===== src/rtl/mem_play_ctrl.sv =====
// mem_play_ctrl: APB-configured playback scheduler for the 128x12 SPI test memory.
// Fetches BASE..BASE+LEN-1 (7-bit wrap), presents each word to the SPI engine with a
// valid/next handshake, optionally repeats or loops, and reports busy/done/abort status.
module mem_play_ctrl (
  input  logic        clk,
  input  logic        rst,
  input  logic [31:0] paddr,
  input  logic        psel,
  input  logic        penable,
  input  logic        pwrite,
  input  logic [31:0] pwdata,
  output logic [31:0] prdata,
  output logic        pready,
  output logic        pslverr,
  output logic        mem_rden,
  output logic [6:0]  mem_raddr,
  input  logic [11:0] mem_rdata,
  output logic        spi_en,
  output logic        spi_valid,
  output logic [11:0] spi_data,
  input  logic        spi_next,
  output logic        irq_done
);

  typedef enum logic [2:0] {S_IDLE, S_RD, S_WAIT, S_PRESENT, S_GAP} state_t;

  state_t      r_state;
  logic        r_pready;
  logic [6:0]  r_base;
  logic [7:0]  r_len;
  logic [7:0]  r_repeat;
  logic [15:0] r_gap;
  logic        r_loop;
  logic [7:0]  r_idx;
  logic [7:0]  r_pass;
  logic [15:0] r_gcnt;
  logic        r_done;
  logic        r_aborted;
  logic        r_mem_rden;
  logic [6:0]  r_mem_raddr;
  logic        r_spi_valid;
  logic [11:0] r_spi_data;
  logic        r_irq;

  logic        w_wr;
  logic        w_busy;
  logic        w_ctrl_wr;
  logic        w_abort;
  logic        w_start;
  logic [7:0]  w_idx_inc;
  logic        w_last;
  logic        w_again;
  logic [6:0]  w_cur_addr;
  logic        w_unused;

  assign w_wr       = psel & penable & pwrite & ~r_pready;
  assign w_busy     = (r_state != S_IDLE);
  assign w_ctrl_wr  = w_wr & (paddr[7:0] == 8'h00);
  assign w_abort    = w_ctrl_wr & pwdata[1];
  assign w_start    = w_ctrl_wr & pwdata[0] & ~pwdata[1] & ~w_busy;
  assign w_idx_inc  = r_idx + 8'd1;
  assign w_last     = (w_idx_inc == r_len);
  assign w_again    = r_loop | (r_pass != 8'd0);
  assign w_cur_addr = r_base + r_idx[6:0];
  assign w_unused   = ^{paddr[31:8], pwdata[31:16]};

  assign pready    = r_pready;
  assign pslverr   = 1'b0;
  assign mem_rden  = r_mem_rden;
  assign mem_raddr = r_mem_raddr;
  assign spi_en    = w_busy;
  assign spi_valid = r_spi_valid;
  assign spi_data  = r_spi_data;
  assign irq_done  = r_irq;

  // APB handshake and configuration registers; config is frozen while a session runs
  always_ff @(posedge clk) begin
    if (rst) begin
      r_pready <= 1'b0;
      r_base   <= '0;
      r_len    <= '0;
      r_repeat <= '0;
      r_gap    <= '0;
      r_loop   <= 1'b0;
    end else begin
      r_pready <= psel & penable & ~r_pready;
      if (w_wr && !w_busy) begin
        case (paddr[7:0])
          8'h00: r_loop   <= pwdata[2];
          8'h04: r_base   <= pwdata[6:0];
          8'h08: r_len    <= (pwdata[7:0] > 8'd128) ? 8'd128 : pwdata[7:0];
          8'h0C: r_repeat <= pwdata[7:0];
          8'h10: r_gap    <= pwdata[15:0];
          default: ;
        endcase
      end
    end
  end

  // Playback FSM with registered memory strobe, SPI word and completion pulse
  always_ff @(posedge clk) begin
    if (rst) begin
      r_state     <= S_IDLE;
      r_idx       <= '0;
      r_pass      <= '0;
      r_gcnt      <= '0;
      r_done      <= 1'b0;
      r_aborted   <= 1'b0;
      r_mem_rden  <= 1'b0;
      r_mem_raddr <= '0;
      r_spi_valid <= 1'b0;
      r_spi_data  <= '0;
      r_irq       <= 1'b0;
    end else begin
      r_irq <= 1'b0;
      if (w_abort) begin
        r_state     <= S_IDLE;
        r_spi_valid <= 1'b0;
        r_mem_rden  <= 1'b0;
        r_aborted   <= 1'b1;
      end else begin
        case (r_state)
          S_IDLE: begin
            if (w_start) begin
              if (r_len == 8'd0) begin
                r_done <= 1'b1;
                r_irq  <= 1'b1;
              end else begin
                r_idx       <= '0;
                r_pass      <= r_repeat;
                r_done      <= 1'b0;
                r_aborted   <= 1'b0;
                r_state     <= S_RD;
                r_mem_rden  <= 1'b1;
                r_mem_raddr <= r_base;
              end
            end
          end
          S_RD: begin
            r_mem_rden <= 1'b0;
            r_state    <= S_WAIT;
          end
          S_WAIT: begin
            r_spi_data  <= mem_rdata;
            r_spi_valid <= 1'b1;
            r_state     <= S_PRESENT;
          end
          S_PRESENT: begin
            if (spi_next) begin
              r_spi_valid <= 1'b0;
              if (!w_last || w_again) begin
                // wrapping to a new pass restarts at BASE; otherwise step to the next word
                if (!w_last) begin
                  r_idx <= w_idx_inc;
                end else begin
                  r_idx <= '0;
                  if (r_pass != 8'd0) r_pass <= r_pass - 8'd1;
                end
                if (r_gap != 16'd0) begin
                  r_state <= S_GAP;
                  r_gcnt  <= r_gap - 16'd1;
                end else begin
                  r_state     <= S_RD;
                  r_mem_rden  <= 1'b1;
                  r_mem_raddr <= r_base + (w_last ? 7'd0 : w_idx_inc[6:0]);
                end
              end else begin
                r_idx   <= w_idx_inc;
                r_state <= S_IDLE;
                r_done  <= 1'b1;
                r_irq   <= 1'b1;
              end
            end
          end
          S_GAP: begin
            if (r_gcnt == 16'd0) begin
              r_state     <= S_RD;
              r_mem_rden  <= 1'b1;
              r_mem_raddr <= w_cur_addr;
            end else begin
              r_gcnt <= r_gcnt - 16'd1;
            end
          end
          default: r_state <= S_IDLE;
        endcase
      end
    end
  end

  // APB read mux, combinational from the address
  always_comb begin
    prdata = '0;
    case (paddr[7:0])
      8'h00: prdata = {29'd0, r_loop, 2'b00};
      8'h04: prdata = {25'd0, r_base};
      8'h08: prdata = {24'd0, r_len};
      8'h0C: prdata = {24'd0, r_repeat};
      8'h10: prdata = {16'd0, r_gap};
      8'h14: prdata = {8'd0, r_pass, 1'b0, w_cur_addr, 5'd0, r_aborted, r_done, w_busy};
      default: prdata = '0;
    endcase
  end

endmodule

===== config.mk =====
export PLATFORM = ihp-sg13g2
export DESIGN_NAME = mem_play_ctrl
export DESIGN_NICKNAME = d
export VERILOG_FILES = /design/src/rtl/mem_play_ctrl.sv
export SDC_FILE = /design/constraint.sdc
export NUM_CORES = 1
export LEC_CHECK = 0
export ABC_AREA = 1
export BUFFER_PORTS_ARGS = -buffer_cell sg13g2_buf_1
export CAP_MARGIN = 15
export CELL_PAD_IN_SITES_DETAIL_PLACEMENT = 1
export CELL_PAD_IN_SITES_GLOBAL_PLACEMENT = 1
export CORE_UTILIZATION = 40
export CTS_CLUSTER_SIZE = 8
export DETAILED_ROUTE_END_ITERATION = 8
export PLACE_DENSITY_LB_ADDON = 0.08
export SLEW_MARGIN = 20
export SYNTH_ARGS = -nofsm -noshare
export SYNTH_HDL_FRONTEND = slang
export SYNTH_SLANG_ARGS = --single-unit

===== constraint.sdc =====
create_clock -name clk -period 2.07 [get_ports clk]
set_input_delay 0.1035 -clock clk [delete_from_list [all_inputs] [get_ports clk]]
set_output_delay 0.1035 -clock clk [all_outputs]
set_load 0.01 [all_outputs]

Word level (Yosys, flattened, before mapping)
Index checks and enable logic that the tools add are counted.

word-level totals
  flip-flop bits (word level) = 100
  bits in latches = 0
  memory bits (writable) = 0
  bits in read-only memories = 0
  bits of input ports = 82
  memories kept = 0

cells by class
  add/sub/neg operators = 6
  multiply operators = 0
  div/mod/pow operators = 0
  order comparisons = 1
  eq/ne operators = 22
  shifts and indexed selects = 0
  muxes and demuxes = 57
  bitwise logic cells = 14
  reduce and logical (&&, ||, !) cells = 34

operators with widths
  cell                                                 number
  one-hot mux 24 bit (6 select lines)                  1
  two-way mux 8 bit                                    12
  two-way mux 16 bit                                   4
  two-way mux 7 bit                                    7
  one-hot mux 16 bit (2 select lines)                  1
  one-hot mux 8 bit (2 select lines)                   2
  subtractor 16 x 1 -> 16 bit, second input constant   2
  != test 2 bit, second input constant                 12
  one-hot mux 7 bit (3 select lines)                   1
  two-way mux 1 bit                                    18
  two-way mux 3 bit                                    6
  equality test 8 x 4 -> 1 bit, second input constant  2
  equality test 8 x 5 -> 1 bit, second input constant  2
  zero test 16 bit                                     1
  zero test 8 bit                                      2
  AND reduction 8 bit                                  2
  nonzero test 16 bit                                  1
  one-hot mux 3 bit (5 select lines)                   1
  adder 7 bit                                          2
  AND reduction 2 bit                                  7
  AND reduction 5 bit                                  2
  nonzero test 2 bit                                   5
  bitwise AND 1 bit                                    9
  adder 8 x 1 -> 8 bit, second input constant          1
  other kinds (23)                                     31

Longest topological paths before layout
Gate-level depths: netlist of run 1.

  word-level depth = 10
  depth in mapped cells = 25

Worst setup path before layout of run 1
OpenSTA, ideal clock, no wires.

  path type = reg2reg
  start point = reg r_state[0]
  end point = reg r_gcnt[15]
  library setup time = 0.124 ns
  arrival time = 1.751 ns
  setup slack = 0.195 ns
  cell stages (with the launch flop) = 19
  path buffers = 1
  cells stage by stage = dfrbpq_1 -> nor2_2 -> inv_2 -> nor2_2 -> buf_1 -> a21oi_1 -> nand3_1 -> nor2_2 -> nand3_1 -> nor2_2 -> nand2_2 -> nor2_2 -> nand2_2 -> nor2b_2 -> nand2_2 -> nor3_2 -> nand2_2 -> xnor2_1 -> a21oi_1

on the way
  longest elaborated chain between the ends = 3

ends and longest elaborated chain
  what                                                                 RTL line  text
  start, declared                                                      27        state_t r_state;
  start signal, assigned                                               103       r_state <= S_IDLE;
  start signal, assigned                                               117       r_state <= S_IDLE;
  start signal, assigned                                               133       r_state <= S_RD;
  equality test 3 bit or equality test 3 x 2 -> 1 bit (tied branches)  122       case (r_state)
  != test 2 bit (no line) or nonzero test 2 bit (tied branches)        n/a
  AND reduction 6 bit (no line)                                        n/a
  end signal, assigned                                                 161       r_gcnt <= r_gap - 16'd1;
  end signal, assigned                                                 181       r_gcnt <= r_gcnt - 16'd1;
  end, declared                                                        36        logic [15:0] r_gcnt;

Parallel ways exist; a longest one is shown, timed or not.
A chain may end at the register's enable or synchronous reset.

Worst setup path after layout of run 1
  start point = reg r_idx[1]
  end point = out prdata[14]

on the way
  longest elaborated chain between the ends = 2

ends and longest elaborated chain
  what                                 RTL line  text
  start, declared                      34        logic [7:0] r_idx;
  start signal, assigned               154       r_idx <= w_idx_inc;
  start signal, assigned               168       r_idx <= w_idx_inc;
  adder 7 bit                          64        assign w_cur_addr = r_base + r_idx[6:0];
  one-hot mux 24 bit (6 select lines)  193       case (paddr[7:0])
  end, declared                        12        output logic [31:0] prdata,

Every way passes these cells.

==> results by group, run 1 <==
Floorplan
  – Die area: 40400 sq um
  – Initial Util: 0.409
  – Boundary pin count: 139
  – Core Region: 26900 sq um
  – Tapcells: 0
  – Die X: 201 um
  – Row Count: 43
  – Die H: 201 um

Placed design
  – Placed cell count: 1069
  – RD Place Congestion: 0.541
  – IO buf count: 89
  – Post-DP HPWL: 22600 um

Synth
  – #FFs+latches synth: 100
  – Post-Syn Instances: 815
  – Netlist cell types: 31
  – Syn_area_per_cell: 13.5 sq um
  – Post-Synthesis Cell Area: 11000 sq um
  – Sequential fraction of the synthesis area: 0.445
  – Synth area leaders: dfrbpq_1 44%, a21oi_1 9.5%, o21ai_1 9.5%, nand2_1 6.2%, inv_1 5.3%
  – Most area-hungry cell type in the Yosys netlist: dfrbpq_1
  – Yosys top cell area share: 0.445
  – Yosys Warn Count: 1

Timing
  – Final Cycle Share: 1.00
  – Clk_skew: 8.06 ps
  – RSZ-0062 raised after global routing: yes
  – Slew HR: 0.850
  – Fmax: 0.483 GHz
  – Slew Limit Fails: 0
  – Fin crit period: 2070 ps
  – Finish-stage setup viols: 1
  – Endpoints failing hold: 0
  – Worst slew pin tran: 376 ps
  – Pins over their fanout limit: 1
  – Final setup margin: -0.166 ps

Cells and area
  – Fin nets: 1213
  – Non-filler cells, final: 1141
  – Share of layout cells above drive strength 1: 0.0920
  – Area Growth Syn to Fin: 29.7%
  – Ant diodes: 0

Detailed routing
  – Metal2 Wirelength: 15100 um
  – Final WL: 28500 um
  – DRT antenna net count: 0
  – Drc violations: 0
  – Routed Metal3 length: 12800 um
  – Via-to-Cell Ratio: 5.41
  – Routed wl Metal4: 504 um
  – Iter 0 DRT Violations: 302
  – First-pass DRT Iterations: 4
  – WL per Instance: 24.9 um
  – Vias: 6178

Critical path
  – Slack of the worst reg-to-reg path: 10 ps
  – Critical Path Sink Type: primary output
  – Crit Path Max Fanout: 4
  – Worst Reg-to-Reg Cells: 21
  – CP Cell Sequence: buf_2, buf_8, xor2_1, nor2b_2, a21oi_2, a21oi_2, nand2_2, o21ai_1, nand2_1, o21ai_1, nand2_1, o21ai_1, xnor2_1, o21ai_1, buf_2
  – FF-to-FF Start: r_idx[1]
  – Setup crit start kind: register
  – Most common cell on crit path: o21ai_1
  – RR Endpoint: mem_raddr[6]
  – Slowest CP cell: dfrbpq_2
  – Worst Path Arrival: 1970 ps
  – Critical Path RT: 1970 ps
  – Max incr delay on CP: 200 ps
  – Crit Path Category: reg -> out

Clock tree
  – Clk sink count: 100
  – Clock-pin slew on the worst setup and hold paths: 30 ps
  – Max H-tree Level: 4
  – CTS Buf Count: 17
  – Clk Latency, worst-skew pair: 300 ps
  – Root Driver: buf_8
  – CTS tree: done
  – Clk buf depth: 2

Outcome
  – Violations in the final reports: max-fanout violations, negative setup slack
  – Status: complete, but fails checks

Worst hold path
  – Hold EP: irq_done
  – HP Class: in -> reg
  – Hold depth: 3
  – Min-delay src: spi_next

Power and ir drop
  – Internal Pwr Total: 4.94 mW
  – Leak: 740 nW
  – PwrDens: 474 nW/um^2
  – Seq pwr share: 0.451
  – Peak VDD IR: 17600 uV
  – PnR Total Power: 6.77 mW
  – Sw frac: 0.270
  – Switching pwr: 1.83 mW
  – Clk network pwr share: 0.264
  – Combinational power share: 0.285

GRT
  – Vias in the first global route: 6361
  – GR Overflow Total: 0
  – Largest net degree at the start of global routing: 17
  – All-layer global routing usage: 0.0927
  – Initial antenna violation count: 0
  – First-pass GRT wire length: 42600 um

Run
  – Max-cap violations: 0
==> stage by stage <==
step / instance area [sq um] / utilization / setup WS (ps) / hold slack (ps) / TNS (ps)
3_3_place_gp: 12900 / 0.478 / 0.388 / 273 / 0
5_1_grt: 14300 / 0.531 / -194 / 3.41 / -2250
4_1_cts: 13900 / 0.517 / 11.5 / 2.08 / 0
2_1_floorplan: 11800 / - / 195 / 199 / 0
6_report: 14300 / 0.531 / -0.166 / 22.7 / -0.166
3_5_place_dp: 12900 / 0.478 / -33.6 / 278 / -275
==> critical path: cells and delay by family, from the launching register on <==
kind / cells / cell delay, ps
flops: 1 / 200
simple gates: 4 / 360
xor+xnor: 2 / 260
compound gates: 6 / 540
buf+inv: 3 / 300
==> cells by family (layout without fill, tap and decap cells) <==
| kind of cell | Yosys count | after routing | share of synthesized area |
|---|---|---|---|
| buffers and inverters | 160 | 379 | 0.0924 |
| AO/OA/AOI/OAI | 261 | 261 | 0.222 |
| other | 2 | 109 | 0.00132 |
| XOR/XNOR | 28 | 28 | 0.0369 |
| flip-flops | 100 | 100 | 0.445 |
| AND/OR/NAND/NOR | 264 | 264 | 0.203 |
==> layout by cell type, fill, tap and decap left out, types with 5 or more instances in the layout <==
cell type | Yosys | final
buf_16 | 0 | 16
inv_2 | 4 | 7
a21oi_1 | 116 | 113
o21ai_1 | 115 | 115
buf_2 | 1 | 15
nand2_1 | 94 | 83
a22oi_1 | 23 | 23
nand2_2 | 15 | 26
nor4_1 | 5 | 5
a221oi_1 | 6 | 6
tielo | 1 | 9
nand2b_1 | 10 | 10
nor3_1 | 14 | 14
nor2b_1 | 17 | 16
dfrbpq_1 | 100 | 97
buf_1 | 42 | 202
xnor2_1 | 14 | 14
tiehi | 1 | 100
inv_1 | 108 | 115
buf_8 | 2 | 7
nor2_1 | 50 | 44
nor2_2 | 12 | 18
nand3_1 | 33 | 33
xor2_1 | 14 | 14
dlygate4sd3_1 | 0 | 11
nand4_1 | 7 | 7
==> cell usage after synthesis, drive strengths merged <==
| master | instances |
|---|---|
| a21oi | 116 |
| a21o | 1 |
| nand2b | 10 |
| xnor2 | 14 |
| inv | 113 |
| and3 | 2 |
| nand3 | 33 |
| a22oi | 23 |
| nand3b | 2 |
| tiehi | 1 |
| xor2 | 14 |
| a221oi | 6 |
| buf | 47 |
| dfrbpq | 100 |
| nor2b | 18 |
| nand2 | 109 |
| nor2 | 62 |
| nand4 | 7 |
| nor4 | 5 |
| tielo | 1 |
| nor3 | 16 |
| o21ai | 115 |
==> registers in the layout, summed over array words and instances, names as in the netlist, 3 cells and up <==
| register | flops |
|---|---|
| r_gap | 16 |
| r_state | 3 |
| r_idx | 8 |
| mem_raddr | 7 |
| r_repeat | 8 |
| r_pass | 8 |
| r_base | 7 |
| spi_data | 12 |
| r_len | 8 |
| r_gcnt | 16 |
==> layout make-up <==
cell class                      count  area (sq um)
Sequential cell                   100          4900
Multi-Input combinational cell    553          5170
Clock inverter                     12          65.3
Clock buffer                       17           749
Inverter                          113           644
Timing Repair Buffer              237          1970
Fill cell                        1997         12600
Tie cell                          109           791
==> power by group through the flow <==
stage	logic [mW]	clock network (mW)	registers, mW
after global placement	1.67	0	3.07
after floorplan	1.04	0	3.09
after global routing	2.15	1.90	3.07
after CTS	1.76	1.82	3.05
final	1.93	1.79	3.05
after detailed placement	1.71	0	3.08
==> metal layers <==
metal | share of wire | GRT usage | vias up
Metal1 | - | - | 3311
Metal2 | 0.53 | 0.222 | 2797
Metal3 | 0.45 | 0.154 | 68
Metal4 | 0.018 | 0.00188 | 2
Metal5 | 0.00049 | 0 | -
==> worst max path at each step <==
stage          startpoint      endpoint  cells past startpoint
2_1_floorplan  r_state[0]    r_gcnt[15]                     18
5_1_grt          r_idx[1]  mem_raddr[6]                     20
6_report         r_idx[1]    prdata[14]                     15
3_5_place_dp    r_pass[1]    r_gcnt[12]                     26
4_1_cts         r_pass[1]     r_gcnt[6]                     26
3_3_place_gp    r_pass[1]     r_gcnt[2]                     26
==> timing repair <==
item / CTS / global route
setup buffers: 5 / 27
setup endpoints to repair: 23 / 31
resized for setup: 5 / 40
hold buffers: 11 / 0
pin swaps: 5 / 30
endpoints found under the hold margin: 11 / 0
Power figures use the tool's default switching activity.
==> inputs of run 2 (changes only) <==
- CELL_PAD_IN_SITES_DETAIL_PLACEMENT: 1 -> 0
- CORE_UTILIZATION: 40 -> 43
==> run 2 against run 1 <==
Against the previous run: the run ends with max-fanout violations unresolved; power is 2.2% lower; die area decreased by 5.8%; sequential power about the same; core utilization grew 4.1 points; combinational power fell by 8%; sequential cell count unchanged; first-iteration DRC count decreased by 7.0%; critical path type is now reg -> reg; largest cell class unchanged; highest routed layer is now Metal4.
==> results by group, run 2 (synthesized netlist as in run 1, its figures left out) <==
Clock tree
  – Max H-tree Level: 4 (unchanged)
  – Clk sink count: 100 (unchanged)
  – Clock-pin slew on the worst setup and hold paths: 30 ps (about the same)
  – Clk Latency, worst-skew pair: 300 ps (about the same)
  – Clk buf depth: 2 (unchanged)
  – CTS Buf Count: 17 (unchanged)
  – Root Driver: buf_8
  – CTS tree: done

GRT
  – Largest net degree at the start of global routing: 17 (unchanged)
  – GR Overflow Total: 0 (unchanged)
  – Vias in the first global route: 5988 (-5.9%)
  – Metal4 Use GR: 0 (-0.00188)
  – All-layer global routing usage: 0.0901 (-0.00259)
  – Grt Metal2 use: 0.216 (-0.00646)
  – Metal3 Use GR: 0.151 (-0.00224)
  – GRT busiest layer: Metal2
  – Initial antenna violation count: 0 (unchanged)
  – First-pass GRT wire length: 39700 um (-6.8%)

Timing
  – Endpoints failing hold: 0 (unchanged)
  – Fin crit period: 2060 ps (-13.3 ps)
  – RSZ-0062 raised after global routing: yes
  – Slew Limit Fails: 0 (unchanged)
  – Final setup margin: 13.1 ps (+13.3 ps)
  – Final Cycle Share: 0.994 (-0.00641)
  – Worst slew pin tran: 380 ps (+3.24 ps)
  – Clk_skew: 3.59 ps (-4.47 ps)
  – Fmax: 0.486 GHz (+0.64%)
  – Finish-stage setup viols: 0 (-1)
  – Slew HR: 0.849 (-0.00129)
  – Pins over their fanout limit: 1 (unchanged)
  – WHS: 15.9 ps (-6.79 ps)

Power and ir drop
  – PwrDens: 469 nW/um^2 (-1.0%)
  – Switching pwr: 1.76 mW (-3.9%)
  – Clk network pwr share: 0.269 (+0.005)
  – Internal Pwr Total: 4.86 mW (-1.6%)
  – Combinational power share: 0.269 (-0.016)
  – Leak: 719 nW (-2.8%)
  – Sw frac: 0.265 (-0.00460)
  – Peak VDD IR: 11800 uV (-33%)
  – Seq pwr share: 0.463 (+0.012)
  – PnR Total Power: 6.62 mW (-2.2%)

Detailed routing
  – Drc violations: 0 (unchanged)
  – Via-to-Cell Ratio: 5.46 (+0.76%)
  – Iter 0 DRT Violations: 281 (-7.0%)
  – Final WL: 26000 um (-8.7%)
  – DRT antenna net count: 0 (unchanged)
  – Vias: 6116 (-1.0%)
  – First-pass DRT Iterations: 5 (+1)
  – WL per Instance: 23.2 um (-7.1%)

Cells and area
  – Fin nets: 1193 (-1.6%)
  – Commonest non-fill, non-tap cell in the layout: buf_1
  – Area Growth Syn to Fin: 28.1%
  – Non-filler cells, final: 1121 (-1.8%)
  – Most frequent cells in the layout: 191 x buf_1, 115 x o21ai_1, 113 x a21oi_1
  – Share of layout cells above drive strength 1: 0.0856 (-0.00639)
  – Final instance area: 14100 sq um (-1.2%)
  – Ant diodes: 0 (unchanged)

Placed design
  – Placed cell count: 1052 (-1.6%)
  – RD Place Congestion: 0.526 (-2.8%)
  – Post-DP HPWL: 21200 um (-6.2%)
  – Pre-CTS setup slack: -70.6 ps (-37.0 ps)
  – Area of placed instances: 12700 sq um (-1.1%)
  – IO buf count: 89 (unchanged)

Critical path
  – Setup crit start kind: register
  – Worst Path Arrival: 2240 ps (+270 ps)
  – Crit Path Category: reg -> reg
  – FF-to-FF Start: r_state[1]
  – Crit Path Max Fanout: 7 (+3)
  – Worst Reg-to-Reg Cells: 18 (-14%)
  – Critical Path RT: 2250 ps (+280 ps)
  – Critical Path Sink Type: register
  – Slack of the worst reg-to-reg path: 10 ps (about the same)
  – RR Endpoint: r_gcnt[15]

Worst hold path
  – HP Class: in -> reg
  – Hold EP: r_gap[9]
  – Min-delay src: pwdata[9]
  – Hold depth: 3 (unchanged)

Floorplan
  – Die area: 38100 sq um (-5.8%)
  – Core Region: 24700 sq um (-8.2%)
  – Die X: 195 um (-2.9%)
  – Boundary pin count: 139 (unchanged)
  – Tapcells: 0 (unchanged)
  – Die H: 195 um (-2.9%)
  – Row Count: 41 (-4.7%)
  – Initial Util: 0.446 (+0.0368)

Run
  – Max-cap violations: 0 (unchanged)

Outcome
  – Violations in the final reports: max-fanout violations
  – Status: complete, but fails checks
-- run 2: cell count changes in the layout (fill, tap and decap cells not counted), sizes merged --
cell | previous run | this run
buf | 243 | 220
dlygate4sd3 | 11 | 14
-- run 2: power by group through the flow --
stage               Clock (mW)  Sequential (mW)  Combinational [mW]
finish                    1.78             3.06                1.78
global placement             0             3.07                1.47
global route              1.89             3.08                1.97
detailed placement           0             3.08                1.51
CTS                       1.82             3.06                1.55
floorplan                    0             3.09                1.04
-- run 2: worst max-delay path by stage --
stage | from | endpoint | slack, ps | depth (start not counted)
finish | r_state[1] | r_gcnt[15] | 10 | 18
global route | r_idx[0] | mem_raddr[6] | -170 | 24
CTS | r_state[0] | r_gcnt[15] | 6 | 18
detailed placement | paddr[6] | mem_raddr[5] | -70 | 21
global placement | paddr[6] | mem_raddr[6] | 10 | 21
floorplan | r_state[0] | r_gcnt[15] | 190 | 18
-- run 2: critical path: stages (launching register included) --
cell,delay (ps)
dfrbpq_1,180
nor2_2,70
inv_2,50
nor2_2,140
nand2_2,80
o21ai_1,80
nand3_1,160
nor2_2,110
nand3_1,150
nor2_2,110
nand2_2,70
nor2_2,90
nand2_2,70
nor2b_2,80
nand2_2,90
nor3_2,150
nand2_2,70
xnor2_1,100
a21oi_1,60
-- run 2: metrics by stage --
step	setup TNS, ps	util
floorplan	0	-
global placement	0	0.515
detailed placement	-503	0.515
CTS	0	0.560
global route	-769	0.572
finish	0	0.572
-- run 2: final cells by class --
| type | count | area [sq um] |
|---|---|---|
| Inverter | 113 | 642 |
| Timing Repair Buffer | 217 | 1800 |
| Tie cell | 109 | 791 |
| Multi-Input combinational cell | 553 | 5170 |
| Fill cell | 1453 | 10600 |
| Clock buffer | 17 | 749 |
| Sequential cell | 100 | 4900 |
| Clock inverter | 12 | 65.3 |
-- run 2: what timing repair did --
action / in CTS / in global routing
endpoints found under the setup margin: 23 / 40
hold endpoints to repair: 14 / 0
pin swaps: 5 / 27
gates resized for setup: 10 / 33
setup buffers: 3 / 23
hold buffers: 14 / 0
-- run 2: routing by layer --
layer | wire length (um) | share of wire
Metal2 | 13600 | 0.52
Metal3 | 11700 | 0.45
Metal4 | 635 | 0.024
Metal5 | 0 | 0
==> inputs of run 3 (changes only) <==
--- a/constraint.sdc
+++ b/constraint.sdc
@@ -3,2 +3,2 @@
 set_output_delay 0.1035 -clock clk [all_outputs]
-set_load 0.01 [all_outputs]
+set_load 0.005 [all_outputs]
==> run 3 against run 2 <==
Against the previous run: the run still ends with max-fanout violations unresolved; setup slack got worse by 11 ps; count of clock-buffer cells in the layout did not move; sequential cell count stayed put; power down 0.37%; design area is 0.10% lower; first-iteration DRC count up 5.3%; sequential share of layout area is essentially flat; final cell count fell by 0.18%; largest cell class unchanged; highest routed layer is now Metal5.
==> results by group, run 3 (synthesized netlist as in run 1, its figures left out) <==
GRT
  – Largest net degree at the start of global routing: 17 (unchanged)
  – All-layer global routing usage: 0.0901 (about the same)
  – Initial antenna violation count: 0 (unchanged)
  – Vias in the first global route: 5985 (-0.050%)
  – First-pass GRT wire length: 39700 um (about the same)
  – GR Overflow Total: 0 (unchanged)

Cells and area
  – Most frequent cells in the layout: 189 x buf_1, 115 x o21ai_1, 113 x a21oi_1
  – Commonest non-fill, non-tap cell in the layout: buf_1
  – Fin nets: 1191 (-0.17%)
  – Area Growth Syn to Fin: 28.0%
  – Final instance area: 14100 sq um (-0.10%)
  – Non-filler cells, final: 1119 (-0.18%)
  – Share of layout cells above drive strength 1: 0.0858 (+0.000153)
  – Ant diodes: 0 (unchanged)

Floorplan
  – Boundary pin count: 139 (unchanged)
  – Initial Util: 0.446 (unchanged)
  – Die X: 195 um (unchanged)
  – Row Count: 41 (unchanged)
  – Die area: 38100 sq um (unchanged)
  – Die H: 195 um (unchanged)
  – Tapcells: 0 (unchanged)
  – Core Region: 24700 sq um (unchanged)

Timing
  – Slew Limit Fails: 0 (unchanged)
  – Slew HR: 0.851 (+0.00196)
  – Endpoints failing hold: 0 (unchanged)
  – RSZ-0062 raised after global routing: yes
  – Finish-stage setup viols: 0 (unchanged)
  – Pins over their fanout limit: 1 (unchanged)
  – Worst slew pin tran: 375 ps (-4.92 ps)
  – Fmax: 0.484 GHz (-0.52%)
  – Clk_skew: 3.71 ps (+0.126 ps)
  – Setup TNS: 0 ps (unchanged)
  – Fin crit period: 2070 ps (+10.8 ps)
  – Final Cycle Share: 0.999 (+0.00522)

Power and ir drop
  – Internal Pwr Total: 4.86 mW (about the same)
  – Peak VDD IR: 11800 uV (+0.28%)
  – Sw frac: 0.263 (-0.00256)
  – Leak: 720 nW (+0.13%)
  – Switching pwr: 1.73 mW (-1.3%)
  – PwrDens: 467 nW/um^2 (-0.26%)
  – Clk network pwr share: 0.269 (about the same)
  – Combinational power share: 0.266 (-0.003)
  – Seq pwr share: 0.464 (about the same)

Clock tree
  – Clk Latency, worst-skew pair: 300 ps (about the same)
  – Max H-tree Level: 4 (unchanged)
  – CTS Buf Count: 17 (unchanged)
  – Root Driver: buf_8
  – Clk buf depth: 2 (unchanged)
  – Clock-pin slew on the worst setup and hold paths: 30 ps (about the same)
  – CTS tree: done
  – Clk sink count: 100 (unchanged)

Placed design
  – Placed cell count: 1052 (unchanged)
  – RD Place Congestion: 0.526 (unchanged)
  – IO buf count: 89 (unchanged)
  – Post-DP HPWL: 21200 um (unchanged)
  – Area of placed instances: 12700 sq um (unchanged)

Critical path
  – Crit Path Category: reg -> reg
  – Critical Path RT: 2250 ps (about the same)
  – Worst Reg-to-Reg Cells: 18 (unchanged)
  – Worst Path Arrival: 2240 ps (about the same)
  – Setup crit start kind: register
  – Critical Path Sink Type: register
  – Crit Path Max Fanout: 7 (unchanged)

Detailed routing
  – Iter 0 DRT Violations: 296 (+5.3%)
  – Via-to-Cell Ratio: 5.44 (-0.36%)
  – DRT antenna net count: 0 (unchanged)
  – Vias: 6083 (-0.54%)
  – WL per Instance: 23.2 um (+0.16%)
  – Final WL: 26000 um (about the same)
  – Drc violations: 0 (unchanged)
  – First-pass DRT Iterations: 5 (unchanged)

Worst hold path
  – HP Class: in -> reg
  – Hold depth: 3 (unchanged)

Run
  – Max-cap violations: 0 (unchanged)

Outcome
  – Violations in the final reports: max-fanout violations
  – Status: complete, but fails checks
[run 3: cell count changes in the layout (fill, tap and decap cells not counted), sizes merged]
cell / before / now
buf: 220 / 218
[run 3: final cells by class]
cell class	count	area (sq um)
tie cells	109	791
flip-flops and latches	100	4900
fillers	1452	10600
repair buffers	215	1780
multi-input cells	553	5170
clock buffers	17	749
inverters	113	642
clock inverters	12	65.3
[run 3: critical path: stages, from the launching register on]
cell      delay [ps]
dfrbpq_1         180
nor2_2            70
inv_2             50
nor2_2           140
nand2_2           80
o21ai_1           80
nand3_1          160
nor2_2           110
nand3_1          150
nor2_2           110
nand2_2           70
nor2_2            90
nand2_2           70
nor2b_2           90
nand2_2          100
nor3_2           150
nand2_2           70
xnor2_1          100
a21oi_1           60
[run 3: routing by layer]
metal	up-vias	part of all wire	GRT usage	wire length, um
Metal1	3273	-	-	-
Metal2	2687	0.52	0.216	13600
Metal3	121	0.45	0.151	11700
Metal4	2	0.026	0	676
Metal5	-	0.000077	0	2
[run 3: power by group through the flow]
stage	clock [mW]	combinational (mW)	sequential, mW
final	1.78	1.75	3.06
after global routing	1.89	1.95	3.08
after CTS	1.82	1.52	3.06
after detailed placement	0	1.49	3.08
after global placement	0	1.44	3.07
after floorplan	0	1.04	3.07
[run 3: metrics by stage]
stage	power [mW]	hold WS, ps	utilization	setup WS [ps]
final	6.59	17.3	0.571	2.30
after global routing	6.92	5.65	0.571	-171
after CTS	6.40	1.23	0.560	5.91
after detailed placement	4.57	277	0.515	-70.6
after global placement	4.51	273	0.515	13.1
after floorplan	4.10	199	-	195
[run 3: final timing paths]
path / from / endpoint / slack, ps
min: pwdata[9] / r_gap[9] / 20
min reg2reg: spi_data[8] / spi_data[8] / 280
max: r_state[1] / r_gcnt[15] / 2
max reg2reg: r_state[1] / r_gcnt[15] / 2
[run 3: timing repair]
action | CTS | global route
hold endpoints to repair | 14 | 0
setup endpoints to repair | 23 | 40
pin swaps | 5 | 27
resized for setup | 8 | 35
setup buffers | 3 | 21
hold buffers | 14 | 0
